<file path="config.mk">
export PLATFORM = ihp-sg13g2
export DESIGN_NAME = wb_trace_buffer_flat
export DESIGN_NICKNAME = d
export VERILOG_FILES = /design/src/rtl/wb_trace_pkg.sv /design/src/rtl/wb_trace_buffer_if.sv /design/src/rtl/wb_trace_fifo.sv /design/src/rtl/wb_trace_buffer.sv /design/src/flat_wrapper.sv
export SDC_FILE = /design/constraint.sdc
export NUM_CORES = 1
export LEC_CHECK = 0
export BUFFER_PORTS_ARGS = -buffer_cell sg13g2_buf_1
export CORE_AREA = 24 24 217 220
export DETAILED_ROUTE_END_ITERATION = 12
export DIE_AREA = 0 0 241 244
export HOLD_SLACK_MARGIN = 0.15
export MAX_ROUTING_LAYER = Metal4
export PLACE_DENSITY_LB_ADDON = 0.05
export SLEW_MARGIN = 20
export SYNTH_ARGS = -nofsm -noshare
export SYNTH_HDL_FRONTEND = slang
export SYNTH_HIERARCHICAL = 1
export SYNTH_SLANG_ARGS = --single-unit
</file>
<file path="constraint.sdc">
create_clock -name clk -period 4.2 [get_ports clk]
set_clock_uncertainty 0.2 [all_clocks]
set_input_delay 0.21 -clock clk [delete_from_list [all_inputs] [get_ports clk]]
set_output_delay 0.21 -clock clk [all_outputs]
set_load 0.005 [all_outputs]
</file>
<file path="src/rtl/wb_trace_pkg.sv">
// ----------------------------------------------------------------------------
// wb_trace_pkg
// Shared definitions for the writeback trace buffer: default sizes, the
// writeback word type and the rotate helper used by the optional running
// signature (enabled by WB_TRACE_SIG_EN in wb_trace_buffer).
// ----------------------------------------------------------------------------
package wb_trace_pkg;

    localparam int WB_DATA_W = 32;  // writeback data width
    localparam int WB_DEPTH  = 8;   // FIFO entries, power of two, >= 2
    localparam int WB_DROP_W = 8;   // saturating drop counter width

    typedef logic [WB_DATA_W-1:0] wb_word_t;

    // Rotate left by one bit: the MSB wraps into bit 0.
    function automatic wb_word_t rotl1(input wb_word_t w);
        return {w[WB_DATA_W-2:0], w[WB_DATA_W-1]};
    endfunction

endpackage

</file>
<file path="src/rtl/wb_trace_buffer_if.sv">
// ----------------------------------------------------------------------------
// wb_trace_if
// Groups the core-side writeback strobe and the sink-side ready/valid port
// of the trace buffer.
//   wb_valid / wb_data : core wrote back a value this cycle
//   m_valid  / m_data  : head entry available (show-ahead)
//   m_ready            : sink accepts the head this cycle
// Modports:
//   master : the trace buffer (consumes writebacks, drives the stream)
//   slave  : the environment (drives writebacks, acts as sink)
// ----------------------------------------------------------------------------
interface wb_trace_if #(
    parameter int DATA_W = 32
) ();

    logic              wb_valid;
    logic [DATA_W-1:0] wb_data;
    logic              m_valid;
    logic [DATA_W-1:0] m_data;
    logic              m_ready;

    modport master (
        input  wb_valid,
        input  wb_data,
        input  m_ready,
        output m_valid,
        output m_data
    );

    modport slave (
        output wb_valid,
        output wb_data,
        output m_ready,
        input  m_valid,
        input  m_data
    );

endinterface

</file>
<file path="src/rtl/wb_trace_fifo.sv">
// ----------------------------------------------------------------------------
// wb_trace_fifo
// Generic show-ahead FIFO: storage, read/write pointers, occupancy counter.
// Ports:
//   clk, rst_n  : clock, asynchronous active-low reset
//   i_clear     : synchronous flush, wins over push/pop
//   i_push      : write i_data (ignored when full unless popping)
//   i_pop       : drop the head entry (ignored when empty)
//   o_data      : head entry, forced to 0 while empty
//   o_count     : current occupancy
//   o_empty/o_full : occupancy flags
// ----------------------------------------------------------------------------
module wb_trace_fifo #(
    parameter int DEPTH  = 8,
    parameter int DATA_W = 32
) (
    input  logic                     clk,
    input  logic                     rst_n,
    input  logic                     i_clear,
    input  logic                     i_push,
    input  logic                     i_pop,
    input  logic [DATA_W-1:0]        i_data,
    output logic [DATA_W-1:0]        o_data,
    output logic [$clog2(DEPTH):0]   o_count,
    output logic                     o_empty,
    output logic                     o_full
);

    localparam int PTR_W = $clog2(DEPTH);
    localparam int CNT_W = PTR_W + 1;

    logic [DATA_W-1:0] r_mem [DEPTH];
    logic [PTR_W-1:0]  r_wr_ptr;
    logic [PTR_W-1:0]  r_rd_ptr;
    logic [CNT_W-1:0]  r_count;
    logic              w_pop_ok;
    logic              w_push_ok;

    assign o_empty   = (r_count == '0);
    assign o_full    = (r_count == CNT_W'(DEPTH));
    assign w_pop_ok  = i_pop && !o_empty;
    // A full FIFO still takes a write when the head leaves in the same cycle.
    assign w_push_ok = i_push && (!o_full || w_pop_ok);

    // NOTE: storage has no reset; pointers/count define what is valid, so the
    // array can map onto plain RAM/flops without a reset network.
    always_ff @(posedge clk) begin
        if (w_push_ok && !i_clear) begin
            r_mem[r_wr_ptr] <= i_data;
        end
    end

    // NOTE: sequential state uses non-blocking assignments only, so every
    // register samples pre-edge values regardless of statement order.
    always_ff @(posedge clk or negedge rst_n) begin
        if (!rst_n) begin
            r_wr_ptr <= '0;
            r_rd_ptr <= '0;
            r_count  <= '0;
        end else if (i_clear) begin
            r_wr_ptr <= '0;
            r_rd_ptr <= '0;
            r_count  <= '0;
        end else begin
            if (w_push_ok) r_wr_ptr <= r_wr_ptr + PTR_W'(1);
            if (w_pop_ok)  r_rd_ptr <= r_rd_ptr + PTR_W'(1);
            if (w_push_ok && !w_pop_ok)      r_count <= r_count + CNT_W'(1);
            else if (w_pop_ok && !w_push_ok) r_count <= r_count - CNT_W'(1);
        end
    end

    // NOTE: every combinational output gets a value on every path, so no
    // latch can be inferred.
    always_comb begin
        o_data = '0;
        if (!o_empty) o_data = r_mem[r_rd_ptr];
    end

    assign o_count = r_count;

endmodule

</file>
<file path="src/rtl/wb_trace_buffer.sv">
// ----------------------------------------------------------------------------
// wb_trace_buffer
// Captures the core's per-cycle writeback value into a small FIFO and
// presents it on a ready/valid stream for a slower trace sink. The core is
// never back-pressured: values arriving with no free slot are dropped and
// counted.
// Ports:
//   clk       : system clock
//   reset     : asynchronous active-low reset
//   clear     : synchronous flush of FIFO, drop counter, overflow (and sig)
//   bus       : wb_trace_if.master (wb_valid/wb_data in, m_* stream out)
//   count     : current FIFO occupancy
//   overflow  : sticky, at least one value dropped
//   drop_cnt  : saturating count of dropped values
//   sig       : running signature, only with WB_TRACE_SIG_EN defined
// ----------------------------------------------------------------------------
module wb_trace_buffer
    import wb_trace_pkg::*;
#(
    parameter int DEPTH  = WB_DEPTH,
    parameter int DATA_W = WB_DATA_W,
    parameter int DROP_W = WB_DROP_W
) (
    input  logic                   clk,
    input  logic                   reset,
    input  logic                   clear,
    wb_trace_if.master             bus,
    output logic [$clog2(DEPTH):0] count,
    output logic                   overflow,
`ifdef WB_TRACE_SIG_EN
    output logic [DATA_W-1:0]      sig,
`endif
    output logic [DROP_W-1:0]      drop_cnt
);

    logic              w_empty;
    logic              w_full;
    logic              w_pop;
    logic              w_slot;
    logic              w_push;
    logic              w_drop;
    logic              r_overflow;
    logic [DROP_W-1:0] r_drop_cnt;

    assign bus.m_valid = !w_empty;
    assign w_pop       = bus.m_valid && bus.m_ready;
    assign w_slot      = !w_full || w_pop;
    // clear swallows a same-cycle writeback without counting it as a drop.
    assign w_push      = bus.wb_valid && w_slot && !clear;
    assign w_drop      = bus.wb_valid && !w_slot && !clear;

    wb_trace_fifo #(
        .DEPTH  (DEPTH),
        .DATA_W (DATA_W)
    ) u_fifo (
        .clk     (clk),
        .rst_n   (reset),
        .i_clear (clear),
        .i_push  (w_push),
        .i_pop   (w_pop && !clear),
        .i_data  (bus.wb_data),
        .o_data  (bus.m_data),
        .o_count (count),
        .o_empty (w_empty),
        .o_full  (w_full)
    );

    always_ff @(posedge clk or negedge reset) begin
        if (!reset) begin
            r_overflow <= 1'b0;
            r_drop_cnt <= '0;
        end else if (clear) begin
            r_overflow <= 1'b0;
            r_drop_cnt <= '0;
        end else if (w_drop) begin
            r_overflow <= 1'b1;
            if (r_drop_cnt != '1) r_drop_cnt <= r_drop_cnt + DROP_W'(1);
        end
    end

    assign overflow = r_overflow;
    assign drop_cnt = r_drop_cnt;

`ifdef WB_TRACE_SIG_EN
    wb_word_t r_sig;

    // Folds in every writeback the core produced, dropped ones included.
    always_ff @(posedge clk or negedge reset) begin
        if (!reset) begin
            r_sig <= '0;
        end else if (clear) begin
            r_sig <= '0;
        end else if (bus.wb_valid) begin
            r_sig <= rotl1(r_sig) ^ bus.wb_data;
        end
    end

    assign sig = r_sig;
`endif

endmodule

</file>
<file path="src/flat_wrapper.sv">
// flat-port wrapper written by rule: the top's interface ports become plain ports
module wb_trace_buffer_flat import wb_trace_pkg::*;
#(
    parameter int DEPTH  = WB_DEPTH,
    parameter int DATA_W = WB_DATA_W,
    parameter int DROP_W = WB_DROP_W
)
  (clk, reset, clear, count, overflow, drop_cnt, bus_wb_valid, bus_wb_data, bus_m_ready, bus_m_valid, bus_m_data);
  wb_trace_if #(.DATA_W(DATA_W)) bus_i ();
  input  logic clk;
  input  logic reset;
  input  logic clear;
  output logic [$clog2(DEPTH):0] count;
  output logic overflow;
  output logic [DROP_W-1:0] drop_cnt;
  input wire logic [$bits(bus_i.wb_valid)-1:0] bus_wb_valid;
  input wire logic [$bits(bus_i.wb_data)-1:0] bus_wb_data;
  input wire logic [$bits(bus_i.m_ready)-1:0] bus_m_ready;
  output wire logic [$bits(bus_i.m_valid)-1:0] bus_m_valid;
  output wire logic [$bits(bus_i.m_data)-1:0] bus_m_data;
  assign bus_i.wb_valid = bus_wb_valid;
  assign bus_i.wb_data = bus_wb_data;
  assign bus_i.m_ready = bus_m_ready;
  assign bus_m_valid = bus_i.m_valid;
  assign bus_m_data = bus_i.m_data;
  wb_trace_buffer #(.DEPTH(DEPTH), .DATA_W(DATA_W), .DROP_W(DROP_W)) u_core (.clk(clk), .reset(reset), .clear(clear), .bus(bus_i), .count(count), .overflow(overflow), .drop_cnt(drop_cnt));
endmodule
</file>
# Word-level counts from Yosys, hierarchy flattened
# Memories as Yosys holds them, arrays and structs flattened.
# Cells that the tools add are included.
# W data, S select, Z words.
[word_totals]
register_bits = 19
ram_bits = 256
input_bits = 37
out_inout_bits = 46
word_cells = 54
n_memories = 1
[op_classes]
add_sub_neg = 5
n_eq_ne = 2
muxes = 15
reduce_logical = 26
[mem_list]
columns = ["name", "depth", "word_bits", "rd", "rd_clocked_by_memory_dff", "write_ports", "line", "rtl"]
rows = [
  ["u_core.u_fifo.r_mem", 8, 32, 1, 0, 1, "wb_trace_fifo.sv:32", "logic [DATA_W-1:0] r_mem [DEPTH];"],
]
[ops]
columns = ["op", "count"]
rows = [
  ["$mux W32", 1],
  ["$mux W8", 3],
  ["$mux W3", 4],
  ["$mux W4", 3],
  ["$logic_and A1 B1 Y1", 11],
  ["$add A8 B1 Y8 const B", 1],
  ["$ne A8 B8 Y1 const B", 1],
  ["$reduce_bool A2 Y1", 4],
  ["$add A3 B1 Y3 const B", 2],
  ["$logic_not A1 Y1", 6],
  ["$add A4 B1 Y4 const B", 1],
  ["$eq A4 B4 Y1 const B", 1],
  ["$logic_not A4 Y1", 1],
  ["$mux W1", 4],
  ["$sub A4 B1 Y4 const B", 1],
  ["$reduce_bool A3 Y1", 1],
  ["$logic_or A1 B1 Y1", 2],
  ["$reduce_and A2 Y1", 1],
]

# Longest topological paths before layout
# Gate-level depths: netlist of the first run.
[logic_depth]
depth_word = 12
depth_mapped = 14

# By module
# Netlist of the first run, hierarchy kept.
[by_module_without_submodules]
columns = ["module", "instances", "cells_per_inst", "area_per_inst_um2", "seq_area_each_um2"]
rows = [
  ["wb_trace_fifo", 1, 832, 22872.9, 13031.0],
  ["wb_trace_buffer", 1, 55, 883.6, 440.9],
]

# Worst setup path before layout of the first run
# OpenSTA, ideal clock, no wires.
[synth_path]
path_kind = "reg-to-reg"
startpoint = "register u_core.u_fifo.r_count[1] (netlist: u_core/u_fifo/o_count[1])"
endpoint = "memory u_core.u_fifo.r_mem[7][10]"
arrival_time_ns = 1.614
slack_ns = 2.264
path_stages_with_launch = 14
path_buffers = 4
path_cell_list = "dfrbpq_1 > buf_16 > or4_1 > buf_2 > inv_1 > inv_1 > nand2_1 > a21oi_1 > buf_8 > nor2b_1 > nand3_1 > nor3_2 > buf_8 > mux2_1"
[synth_between]
elab_chain_len = 10
[synth_lines]
columns = ["item", "line", "rtl"]
rows = [
  ["start: declaration", "wb_trace_fifo.sv:35", "logic [CNT_W-1:0] r_count;"],
  ["start signal: assignment", "wb_trace_fifo.sv:67", "if (w_push_ok && !w_pop_ok) r_count <= r_count + CNT_W'(1);"],
  ["start signal: assignment", "wb_trace_fifo.sv:68", "else if (w_pop_ok && !w_push_ok) r_count <= r_count - CNT_W'(1);"],
  ["$logic_not A4 Y1", "wb_trace_fifo.sv:39", "assign o_empty = (r_count == '0);"],
  ["via u_core.w_empty", "wb_trace_buffer.sv:36", "logic w_empty;"],
  ["$logic_not A1 Y1", "--", ""],
  ["via bus_m_valid", "flat_wrapper.sv:19", "output wire logic [$bits(bus_i.m_valid)-1:0] bus_m_valid;"],
  ["$logic_and A1 B1 Y1", "wb_trace_buffer.sv:46", "assign w_pop = bus.m_valid && bus.m_ready;"],
  ["$logic_or A1 B1 Y1", "wb_trace_buffer.sv:47", "assign w_slot = !w_full || w_pop;"],
  ["$logic_and A1 B1 Y1 (2 in series)", "wb_trace_buffer.sv:49", "assign w_push = bus.wb_valid && w_slot && !clear;"],
  ["via u_core.w_push", "wb_trace_buffer.sv:40", "logic w_push;"],
  ["$logic_and A1 B1 Y1", "wb_trace_fifo.sv:43", "assign w_push_ok = i_push && (!o_full || w_pop_ok);"],
  ["$logic_and A1 B1 Y1", "wb_trace_fifo.sv:48", "if (w_push_ok && !i_clear) begin"],
  ["$mux W1", "wb_trace_fifo.sv:48", ""],
  ["$mux W1 (implied by the code)", "wb_trace_fifo.sv:49", "r_mem[r_wr_ptr] <= i_data;"],
  ["end: declaration", "wb_trace_fifo.sv:32", ""],
]
# The timed path passes the listed nets, and every way through them passes these cells.

# Final worst setup path of the first run
[layout_path]
startpoint = "register u_core.u_fifo.r_count[0] (netlist: u_core/u_fifo/o_count[0])"
endpoint = "memory u_core.u_fifo.r_mem[0][14]"
[layout_between]
elab_chain_len = 10
[layout_lines]
columns = ["item", "line"]
rows = [
  ["$logic_not A4 Y1 (*)", "wb_trace_fifo.sv:39"],
  ["via u_core.w_empty", "wb_trace_buffer.sv:36"],
  ["$logic_not A1 Y1 (*)", "--"],
  ["$logic_and A1 B1 Y1", "wb_trace_buffer.sv:46"],
  ["$logic_or A1 B1 Y1 / $logic_and A1 B1 Y1 (equally long branches)", "wb_trace_buffer.sv:47, wb_trace_buffer.sv:60"],
  ["$logic_and A1 B1 Y1 (on tied branches)", "wb_trace_buffer.sv:49, wb_trace_fifo.sv:41"],
  ["$logic_and A1 B1 Y1 / $logic_or A1 B1 Y1 (equally long branches)", "wb_trace_buffer.sv:49, wb_trace_fifo.sv:43"],
  ["$logic_and A1 B1 Y1 (*)", "wb_trace_fifo.sv:43"],
  ["$logic_and A1 B1 Y1 (*)", "wb_trace_fifo.sv:48"],
  ["$mux W1 (*)", "wb_trace_fifo.sv:48"],
  ["$mux W1 (implied by the code) (*)", "wb_trace_fifo.sv:49"],
]
# Mark *: on every way through the listed nets, which the timed path passes. The rest lies on a longest branch.

==> results of run 1 <==
==> timing repair <==
action	4_1_cts	5_1_grt
hold buffers	251	23
gates resized for setup	0	0
endpoints found under the hold margin	275	33
==> layout make-up <==
class	count	area, µm²
flip-flops and latches	275	13500
fillers	1075	5290
tie cells	256	1860
repair buffers	429	5600
multi-input cells	475	8700
clock buffers	50	2070
inverters	38	207
==> cells in the final DEF (no fill, tap or decap), types with 3 or more instances in the layout <==
cell | netlist | final
a22oi_1 | 32 | 32
or4_1 | 3 | 3
nand2b_1 | 8 | 8
and4_1 | 5 | 5
mux4_1 | 64 | 64
inv_1 | 38 | 38
buf_16 | 7 | 41
buf_1 | 53 | 154
buf_8 | 21 | 9
nand3_1 | 7 | 7
nor3_2 | 3 | 3
nor2_1 | 17 | 17
nand2_1 | 10 | 10
o21ai_1 | 8 | 8
dlygate4sd3_1 | 0 | 274
and2_1 | 5 | 5
dfrbpq_1 | 275 | 275
a21oi_1 | 15 | 15
mux2_2 | 4 | 4
nor2b_1 | 8 | 8
nand3b_1 | 3 | 3
xor2_1 | 4 | 4
mux2_1 | 254 | 254
nor3_1 | 8 | 8
tiehi | 1 | 256
nand4_1 | 5 | 5
==> logic make-up (layout without fill, tap and decap cells) <==
family	count (synthesis)	in the layout	share of synthesized area [%]
compound gates	58	58	2.52
xor+xnor	5	5	0.305
buf+inv	136	517	6.65
flops	275	275	56.7
mux	322	322	30.0
other cells	1	256	0.0305
simple gates	90	90	3.79
==> worst max-delay path by stage <==
stage	slack (ns)	startpoint	cells past startpoint	end
finish	1.15	u_core/u_fifo/o_count[0]	11	u_core/u_fifo/r_mem[0][14]
global route	0.96	u_core/u_fifo/o_count[0]	11	u_core/u_fifo/r_mem[0][14]
CTS	1.25	u_core/u_fifo/o_count[0]	11	u_core/u_fifo/r_mem[0][14]
detailed placement	1.60	u_core/u_fifo/o_count[0]	11	u_core/u_fifo/r_mem[5][20]
global placement	1.66	u_core/u_fifo/o_count[0]	11	u_core/u_fifo/r_mem[5][17]
floorplan	2.26	u_core/u_fifo/o_count[1]	13	u_core/u_fifo/r_mem[7][10]
==> metal layers <==
layer   up-vias  wire [µm]  share of wire [%]
Metal5        -          0                  0
Metal4        0        709                1.5
Metal3      132      18500                 40
Metal2     4322      26900                 58
Metal1     4520          -                  -
==> state kept, by name, summed over array words and instances, names as in the netlist <==
name	count
u_core/u_fifo/o_count	4
u_core/u_fifo/r_rd_ptr	3
u_core/u_fifo/r_wr_ptr	3
u_core/u_fifo/r_mem	256
u_core/drop_cnt	8
u_core/overflow	1
==> worst reg2reg max path, stage by stage, from the launching register on <==
cell and delay [ns]:
dfrbpq_1 0.24, or4_1 0.19, inv_1 0.09, inv_1 0.05, nand2_1 0.06, nor2_1 0.14, buf_1 0.19, or3_1 0.21
nand4_1 0.65, buf_1 0.35, mux2_1 0.18, dlygate4sd3_1 0.38
==> where the power goes <==
part | total (µW) | switching [µW] | internal, µW
Combinational | 552 | 167 | 384
Clock | 2350 | 785 | 1570
Sequential | 3880 | 69.2 | 3810
Total | 6780 | 1020 | 5760
==> per-stage QoR <==
step | hold WS, ns | power [µW] | utilization, % | setup slack [ns] | cells
3_5_place_dp | 0.0970 | 4190 | 68.2 | 1.60 | 1199
3_3_place_gp | 0.0893 | 4180 | 68.2 | 1.66 | 1199
4_1_cts | 0.0293 | 6740 | 84.8 | 1.25 | 1500
6_report | 0.108 | 6780 | 85.8 | 1.15 | 1523
2_1_floorplan | 0.0894 | 4120 | - | 2.26 | 1142
5_1_grt | 0.151 | 6940 | 85.8 | 0.961 | 1523
==> run summary, run 1 <==
Power Density -> 213 nW/µm²
count of cell types in the netlist -> 35
GR Overflow Total -> 0
R2R Setup Slk -> 1.15 ns
cell count after synthesis -> 887
CP Capture Type -> flop
post-synthesis sequential area ratio -> 56.7%
crit path kind -> flop to flop
reg2reg path depth -> 11
via count of the routed design -> 8,974
yosys warns -> 5
FP Rows -> 51
initial antenna violation count -> 0
Nets -> 1,556
diode count -> 0
Metal2 Use GR -> 27.7%
design area -> 31,900 µm²
CP top delay family -> simple AND/OR/NAND/NOR gates
routed wire length per instance -> 30.3 µm
post-placement cell area -> 25,400 µm²
CTS sink count -> 275
antenna violation net count after detailed routing -> 0
final setup violation count -> 0
worst-margin pin slew -> 0.751 ns
synthesized area -> 23,800 µm²
Tmin final -> 3.05 ns
Synth area leader -> dfrbpq_1
Min-Delay Path Class -> flop to flop
Clk pin slew, worst setup/hold paths -> 0.03 ns
area grow syn2layout -> 34.3%
terminus of the critical flop-to-flop path -> u_core/u_fifo/r_mem[0][14]
top cell type's share of synthesized area -> 56.7%
Clock Tree Buf Depth -> 3
status -> finished clean
global-route wire length before repair -> 72,200 µm
CP peak stage delay -> 0.65 ns
final max-slew violation count -> 0
setup repair bufs after CTS -> 0
vias in the first global route -> 9,866
tap cells -> 0
dominant cell by count in the synthesized netlist -> dfrbpq_1
hold depth -> 2
top post-synthesis cells by area -> dfrbpq_1 (57%), mux2_1 (19%), mux4_1 (10%)
area of the core region -> 37,200 µm²
DR vias/cell -> 5.89
VDD IR-drop max -> 0.00373 V
DRT Pass-1 Iters -> 4
Ports -> 83
CTS tree -> done
largest net degree at the start of global routing -> 9
routability cong. -> 0.606
Pleak -> 0.639 µW
worst min-delay path startpoint -> u_core/drop_cnt[2]
Worst slew margin -> 70.1%
Max-Cap Viols -> 0
Sum Neg Setup Slack -> 0 ns
worst endpoint required time -> 4.18 ns
ys flop type -> dfrbpq_1
worst path cell trace -> or4_1 > inv_1 > inv_1 > nand2_1 > nor2_1 > buf_1 > or3_1 > nand4_1 > buf_1 > mux2_1 > dlygate4sd3_1
Metal3 Use GR -> 15.2%
type of origin of the critical path -> flop
Die X -> 241 µm
RSZ-0062 raised after global routing -> no
fraction of layout cells with a size suffix above 1 -> 4.07%
Commonest cells post-synth -> dfrbpq_1 (275), mux2_1 (254), mux4_1 (64)
reg2reg start -> u_core/u_fifo/o_count[0]
layer with the highest usage -> Metal2
slowest cell on the critical path -> nand4_1
FMAX -> 328 MHz
Residual DRC -> 0
Buf/Inv on CP -> 5
total CTS buffers -> 44
I/O Buffers -> 82
die area -> 58,800 µm²
final hold vios -> 0
clk root buf -> buf_8
total track usage -> 14.4%
Initial Utilization -> 63.9%
Metal4 global-route usage -> 0.120%
Iteration-0 DRC Markers -> 470
later-pin clock latency in the skew report -> 0.31 ns
Detail Placement HPWL -> 28,100 µm
htree depth -> 3
Die H -> 244 µm
CP Max Fanout -> 8
critical path arrival -> 3.03 ns
final WL -> 46,200 µm
max-fanout violation count -> 0
#FFs+latches synth -> 275
Final period util -> 72.6%
Avg Cell Area, Syn -> 26.8 µm²
WHS Endpoint -> u_core/drop_cnt[2]
No activity file was read; power rests on OpenSTA's default activity.
==> inputs of run 2 (changes only) <==
ABC_AREA = 1   (was unset)
CORE_AREA = 24 24 226 229   (was 24 24 217 220)
DIE_AREA = 0 0 250 253   (was 0 0 241 244)
clock period = 3 ns   (was 4.2 ns; I/O delays follow)
==> run 2 against run 1 <==
Sequential power is 52% higher. Cell count is 26% higher. Hold slack better by 0.040 ns. Clock power is 40% higher. Critical path type unchanged. Maximum frequency is 13% higher. Largest power group unchanged. Critical path depth is 4 higher. Largest cell class unchanged. Global-route usage is 0.27 points lower.
==> run summary, run 2 <==
status -> finished clean (unchanged)
later-pin clock latency in the skew report -> 0.30 ns (was 0.31 ns)
setup repair bufs after CTS -> 0 (unchanged)
Clock Tree Buf Depth -> 3 (unchanged)
Avg Cell Area, Syn -> 19.7 µm² (was 26.8 µm²)
post-placement cell area -> 25,900 µm² (was 25,400 µm²)
Buf/Inv on CP -> 5 (unchanged)
Worst slew margin -> 71.1% (was 70.1%)
Die X -> 250 µm (was 241 µm)
total CTS buffers -> 44 (unchanged)
slowest cell on the critical path -> dlygate4sd3_1 (was nand4_1)
Top cell by count, worst path -> nand2_2
combinational power share -> 19.7% (was 8.1%)
Die H -> 253 µm (was 244 µm)
CP Capture Type -> flop (unchanged)
max reg flops -> 256 (unchanged)
wire length on Metal3 -> 21,600 µm (was 18,500 µm)
area grow syn2layout -> 36.4% (was 34.3%)
DRT Pass-1 Iters -> 5 (was 4)
VDD IR-drop max -> 0.0136 V (was 0.00373 V)
Sw Pwr -> 2200 µW (was 1020 µW)
htree depth -> 3 (unchanged)
Multi-input gate area -> 8500 µm² (was 8700 µm²)
design area -> 32,900 µm² (was 31,900 µm²)
top cell type's share of synthesized area -> 55.9% (was 56.7%)
Iteration-0 DRC Markers -> 651 (was 470)
DR top layer -> Metal4 (unchanged)
count of cell types in the netlist -> 28 (was 35)
final setup violation count -> 0 (unchanged)
CTS sink count -> 275 (unchanged)
Tmin final -> 2.69 ns (was 3.05 ns)
global-route wire length before repair -> 78,400 µm (was 72,200 µm)
I/O Buffers -> 82 (unchanged)
Ports -> 83 (unchanged)
dominant cell by count in the synthesized netlist -> dfrbpq_1 (unchanged)
sequential share of power -> 51.6% (was 57.2%)
Pleak -> 0.759 µW (was 0.639 µW)
CP Max Fanout -> 8 (unchanged)
diode count -> 0 (unchanged)
Clk pin slew, worst setup/hold paths -> 0.03 ns (about the same)
synthesized area -> 24,100 µm² (was 23,800 µm²)
via count of the routed design -> 10,690 (was 8,974)
routed wire length per instance -> 25.7 µm (was 30.3 µm)
crit path kind -> flop to flop (unchanged)
P_int -> 9270 µW (was 5760 µW)
Nets -> 1,947 (was 1,556)
area of the core region -> 40,400 µm² (was 37,200 µm²)
initial antenna violation count -> 0 (unchanged)
total track usage -> 14.2% (was 14.4%)
type of origin of the critical path -> flop (unchanged)
Fillers -> 1,477 (was 1,075)
Reg area -> 13,500 µm² (unchanged)
Pwr Total -> 11,500 µW (was 6780 µW)
worst endpoint required time -> 2.98 ns (was 4.18 ns)
FP Rows -> 53 (was 51)
final max-slew violation count -> 0 (unchanged)
DR vias/cell -> 5.59 (was 5.89)
RSZ-0062 raised after global routing -> no (unchanged)
CTS tree -> done (unchanged)
final hold vios -> 0 (unchanged)
Sum Neg Setup Slack -> 0 ns (unchanged)
yosys warns -> 5 (unchanged)
Top reg by flops -> u_core/u_fifo/r_mem (unchanged)
WL Metal4 -> 1280 µm (was 709 µm)
routability cong. -> 0.611 (was 0.606)
top post-synthesis cells by area -> dfrbpq_1 (56%), mux2_1 (14%), o21ai_1 (5.3%) (was dfrbpq_1 (57%), mux2_1 (19%), mux4_1 (10%))
CP peak stage delay -> 0.40 ns (was 0.65 ns)
Commonest cells post-synth -> dfrbpq_1 (275), mux2_1 (185), o21ai_1 (140) (was dfrbpq_1 (275), mux2_1 (254), mux4_1 (64))
CP top delay family -> buffers and inverters (was simple AND/OR/NAND/NOR gates)
cell count after synthesis -> 1,221 (was 887)
highest-count cells in the layout ignoring fill and taps -> dlygate4sd3_1 (299), dfrbpq_1 (275), tiehi (256), buf_1 (190), mux2_1 (185) (was dfrbpq_1 (275), dlygate4sd3_1 (274), tiehi (256), mux2_1 (254), buf_1 (154))
tap cells -> 0 (unchanged)
clock share of power -> 28.7% (was 34.7%)
Final period util -> 89.7% (was 72.6%)
switching part of the total power -> 19.2% (was 15.1%)
GR Overflow Total -> 0 (unchanged)
Residual DRC -> 0 (unchanged)
commonest non-fill, non-tap cell in the layout -> dlygate4sd3_1 (was dfrbpq_1)
die area -> 63,300 µm² (was 58,800 µm²)
Max-Cap Viols -> 0 (unchanged)
largest net degree at the start of global routing -> 9 (unchanged)
Min-Delay Path Class -> flop to flop (unchanged)
FMAX -> 371 MHz (was 328 MHz)
post-synthesis sequential area ratio -> 55.9% (was 56.7%)
#FFs+latches synth -> 275 (unchanged)
worst-margin pin slew -> 0.725 ns (was 0.751 ns)
Detail Placement HPWL -> 31,600 µm (was 28,100 µm)
ys flop type -> dfrbpq_1 (unchanged)
fraction of layout cells with a size suffix above 1 -> 5.12% (was 4.07%)
max-fanout violation count -> 0 (unchanged)
Initial Utilization -> 59.7% (was 63.9%)
final WL -> 49,100 µm (was 46,200 µm)
wire length on Metal2 -> 26,300 µm (was 26,900 µm)
Synth area leader -> dfrbpq_1 (unchanged)
vias in the first global route -> 11,396 (was 9,866)
worst path cell trace -> nor2_1 > nand2_2 > inv_2 > o21ai_1 > and3_1 > nand2_2 > nor2_2 > nand2_2 > nor3_1 > buf_2 > buf_2 > buf_1 > nand2_1 > o21ai_1 > dlygate4sd3_1 (was or4_1 > inv_1 > inv_1 > nand2_1 > nor2_1 > buf_1 > or3_1 > nand4_1 > buf_1 > mux2_1 > dlygate4sd3_1)
critical path arrival -> 2.67 ns (was 3.03 ns)
antenna violation net count after detailed routing -> 0 (unchanged)
clk root buf -> buf_8 (unchanged)
Power Density -> 349 nW/µm² (was 213 nW/µm²)
## run 2: cell types whose count changed in the layout (fill, tap and decap cells not counted), sizes merged, moves of 9 or more
cell / previous run / this run
nand2: 10 / 114
nand3: 7 / 76
dlygate4sd3: 274 / 299
and3: 2 / 32
a22oi: 32 / 49
mux4: 64 / 0
a21oi: 15 / 82
mux2: 258 / 191
nor3: 11 / 20
buf: 205 / 256
o21ai: 8 / 140
inv: 38 / 91
## run 2: layer usage
| metal | vias up | track usage, % |
|---|---|---|
| Metal5 | - | - |
| Metal1 | 5554 | - |
| Metal3 | 222 | 16.4 |
| Metal4 | 0 | 0.0607 |
| Metal2 | 4914 | 25.4 |
## run 2: stage by stage
stage	cells	hold WS, ns	utilization [%]	setup slack [ns]
after CTS	1913	0.152	81.3	0.252
after global placement	1564	0.0900	64.1	0.533
after floorplan	1476	0.00872	-	1.23
final	1914	0.148	81.4	0.308
after global routing	1914	0.161	81.4	0.0471
after detailed placement	1565	0.0949	64.1	0.474
## run 2: final timing paths
kind,from,end,slack [ns],cells past startpoint
setup / recovery,u_core/u_fifo/o_count[3],u_core/u_fifo/r_mem[1][18],0.31,15
setup reg to reg,u_core/u_fifo/o_count[3],u_core/u_fifo/r_mem[1][18],0.31,15
max in group asynchronous,reset,u_core/drop_cnt[2],2.05,3
hold reg to reg,u_core/u_fifo/r_mem[7][6],u_core/u_fifo/r_mem[7][6],0.15,1
min in group asynchronous,reset,u_core/u_fifo/o_count[2],0.25,2
hold / removal,u_core/u_fifo/r_mem[7][6],u_core/u_fifo/r_mem[7][6],0.15,1
## run 2: layout make-up
cell class,instances,area share [%]
tie cells,256,5.65
inverters,91,1.56
repair buffers,505,19.6
flip-flops and latches,275,41.0
multi-input cells,737,25.9
clock buffers,50,6.30
## run 2: power groups by stage
stage	sequential, µW	clock (µW)	combinational, µW
after floorplan	5910	0	1040
after global placement	5960	0	1470
after detailed placement	5970	0	1490
after CTS	5900	3310	2240
after global routing	5960	3440	2500
final	5910	3290	2260
## run 2: timing repair
action,CTS,global route
hold buffers,298,1
endpoints found under the setup margin,0,2
endpoints found under the hold margin,284,1
gates resized for setup,0,2
## run 2: logic make-up after synthesis
logic type	count (synthesis)	synth area share, %
simple gates	272	10.1
mux	191	14.4
buf+inv	208	8.82
xor+xnor	1	0.0603
flops	275	55.9
compound gates	273	10.7
other cells	1	0.0301
==> inputs of run 3 (changes only) <==
REMOVE_ABC_BUFFERS = 1   (was unset)
clock period = 2.6 ns   (was 3 ns; I/O delays follow)
==> run 3 against run 2 <==
Hold slack improved by 0.0027 ns. Global-route usage decreased by 0.073 points. Cell count is 0.26% higher.
==> run summary, run 3 (synthesis gave the netlist of run 2 again) <==
Top reg by flops -> u_core/u_fifo/r_mem (unchanged)
total track usage -> 14.1% (was 14.2%)
DR vias/cell -> 5.59 (about the same)
Die X -> 250 µm (unchanged)
CTS tree -> done (unchanged)
worst endpoint required time -> 2.58 ns (was 2.98 ns)
max-fanout violation count -> 0 (unchanged)
routability cong. -> 0.604 (was 0.611)
reg2reg path depth -> 14 (was 15)
final WL -> 48,800 µm (was 49,100 µm)
final hold vios -> 0 (unchanged)
GR Overflow Total -> 0 (unchanged)
vias in the first global route -> 11,554 (was 11,396)
Clock Tree Buf Depth -> 3 (unchanged)
crit path kind -> flop to flop (unchanged)
via count of the routed design -> 10,725 (was 10,690)
CP Capture Point -> u_core/u_fifo/r_mem[1][12] (was u_core/u_fifo/r_mem[1][18])
Ports -> 83 (unchanged)
Iteration-0 DRC Markers -> 594 (was 651)
Final period util -> 93.5% (was 89.7%)
largest net degree at the start of global routing -> 9 (unchanged)
R2R Setup Slk -> 0.17 ns (was 0.31 ns)
antenna violation net count after detailed routing -> 0 (unchanged)
diode count -> 0 (unchanged)
Max-Cap Viols -> 0 (unchanged)
final setup violation count -> 0 (unchanged)
global-route wire length before repair -> 78,400 µm (about the same)
RSZ-0062 raised after global routing -> yes (was no)
htree depth -> 3 (unchanged)
fraction of layout cells with a size suffix above 1 -> 5.37% (was 5.12%)
Detail Placement HPWL -> 31,800 µm (was 31,600 µm)
terminus of the critical flop-to-flop path -> u_core/u_fifo/r_mem[1][12] (was u_core/u_fifo/r_mem[1][18])
FP Rows -> 53 (unchanged)
Die H -> 253 µm (unchanged)
Nets -> 1,952 (was 1,947)
CP Max Fanout -> 8 (unchanged)
die area -> 63,300 µm² (unchanged)
highest-count cells in the layout ignoring fill and taps -> dlygate4sd3_1 (298), dfrbpq_1 (275), tiehi (256), buf_1 (192), mux2_1 (185) (was dlygate4sd3_1 (299), dfrbpq_1 (275), tiehi (256), buf_1 (190), mux2_1 (185))
area grow syn2layout -> 36.6% (was 36.4%)
Worst slew margin -> 87.8% (was 71.1%)
Placed Instances -> 1,569 (was 1,565)
tap cells -> 0 (unchanged)
max reg flops -> 256 (unchanged)
DRT Pass-1 Iters -> 4 (was 5)
type of origin of the critical path -> flop (unchanged)
Min-Delay Path Class -> flop to flop (unchanged)
status -> finished clean (unchanged)
Pleak -> 0.770 µW (was 0.759 µW)
Tmin final -> 2.43 ns (was 2.69 ns)
Pwr Total -> 13,200 µW (was 11,500 µW)
I/O Buffers -> 82 (unchanged)
reg2reg start -> u_core/u_fifo/o_count[3] (unchanged)
final max-slew violation count -> 0 (unchanged)
commonest non-fill, non-tap cell in the layout -> dlygate4sd3_1 (unchanged)
beginning of the critical path -> u_core/u_fifo/o_count[3] (unchanged)
later-pin clock latency in the skew report -> 0.30 ns (about the same)
routed wire length per instance -> 25.4 µm (was 25.7 µm)
critical path arrival -> 2.41 ns (was 2.67 ns)
clk root buf -> buf_8 (unchanged)
area of the core region -> 40,400 µm² (unchanged)
Clk pin slew, worst setup/hold paths -> 0.02 ns (was 0.03 ns)
CTS sink count -> 275 (unchanged)
total CTS buffers -> 44 (unchanged)
CP Capture Type -> flop (unchanged)
FMAX -> 411 MHz (was 371 MHz)
Final Instance Count excl. Fillers -> 1,919 (was 1,914)
Initial Utilization -> 59.7% (unchanged)
worst-margin pin slew -> 0.306 ns (was 0.725 ns)
Residual DRC -> 0 (unchanged)
VDD IR-drop max -> 0.00776 V (was 0.0136 V)
initial antenna violation count -> 0 (unchanged)
Power Density -> 402 nW/µm² (was 349 nW/µm²)
run 3: cell count changes in the layout (fill, tap and decap cells not counted):
cell	previous run	this run
buf_1	190	192
buf_2	10	16
dlygate4sd3_1	299	298
nor3_1	14	13
buf_4	4	2
nor3_2	6	7
run 3: layer usage:
layer | part of all wire (%) | wire [µm] | vias up | GRT usage [%]
Metal4 | 2.6 | 1270 | 0 | 0.0270
Metal3 | 43 | 21000 | 225 | 16.0
Metal2 | 54 | 26600 | 4938 | 25.7
Metal1 | - | - | 5562 | -
Metal5 | 0 | 0 | - | -
run 3: cell type report:
type,instances,area (µm²)
clock buffers,50,2070
fillers,1413,7490
inverters,91,513
multi-input cells,737,8500
flip-flops and latches,275,13500
tie cells,256,1860
repair buffers,510,6480
run 3: stage by stage:
| step | setup WS [ns] | hold slack (ns) | setup TNS (ns) | instance area [µm²] | utilization, % |
|---|---|---|---|---|---|
| detailed placement | 0.230 | 0.0906 | 0 | 25900 | 64.2 |
| floorplan | -1.07 | -0.0141 | -158.97 | 24300 | - |
| global placement | 0.312 | 0.0907 | 0 | 25900 | 64.2 |
| finish | 0.168 | 0.150 | 0 | 32900 | 81.5 |
| CTS | 0.0171 | 0.151 | 0 | 32800 | 81.3 |
| global route | -0.00933 | 0.164 | -0.0166 | 32900 | 81.5 |
run 3: power breakdown:
group / switching (µW) / total, µW / internal (µW)
Sequential: 206 / 6840 / 6630
Clock: 1250 / 3790 / 2540
Combinational: 1080 / 2610 / 1530
Total: 2540 / 13200 / 10700
run 3: worst min-delay path by stage:
stage | from | depth (start not counted) | to | slack, ns
3_3_place_gp | u_core/u_fifo/r_mem[5][17] | 2 | u_core/u_fifo/r_mem[5][17] | 0.09
5_1_grt | u_core/u_fifo/r_mem[0][1] | 1 | u_core/u_fifo/r_mem[0][1] | 0.16
6_report | u_core/u_fifo/r_mem[2][25] | 1 | u_core/u_fifo/r_mem[2][25] | 0.15
4_1_cts | u_core/u_fifo/r_mem[0][1] | 1 | u_core/u_fifo/r_mem[0][1] | 0.15
2_1_floorplan | clear | 1 | u_core/drop_cnt[7] | -0.01
3_5_place_dp | u_core/u_fifo/r_wr_ptr[0] | 2 | u_core/u_fifo/r_wr_ptr[0] | 0.09
run 3: repair_timing:
item,4_1_cts,5_1_grt
endpoints found under the hold margin,286,0
hold buffers,298,0
setup endpoints to repair,0,24
resized for setup,0,11
setup buffers,0,2
run 3: worst max-delay path, stage by stage (launching register included):
cell and delay, ns:
dfrbpq_1 0.25, nor2_1 0.07, nand2_2 0.05, inv_2 0.05
o21ai_1 0.12, and3_1 0.15, nand2_2 0.13, nor2_2 0.13
nand2_2 0.10, nor3_2 0.16, buf_4 0.21, buf_2 0.16
nand2_1 0.07, o21ai_1 0.06, dlygate4sd3_1 0.40
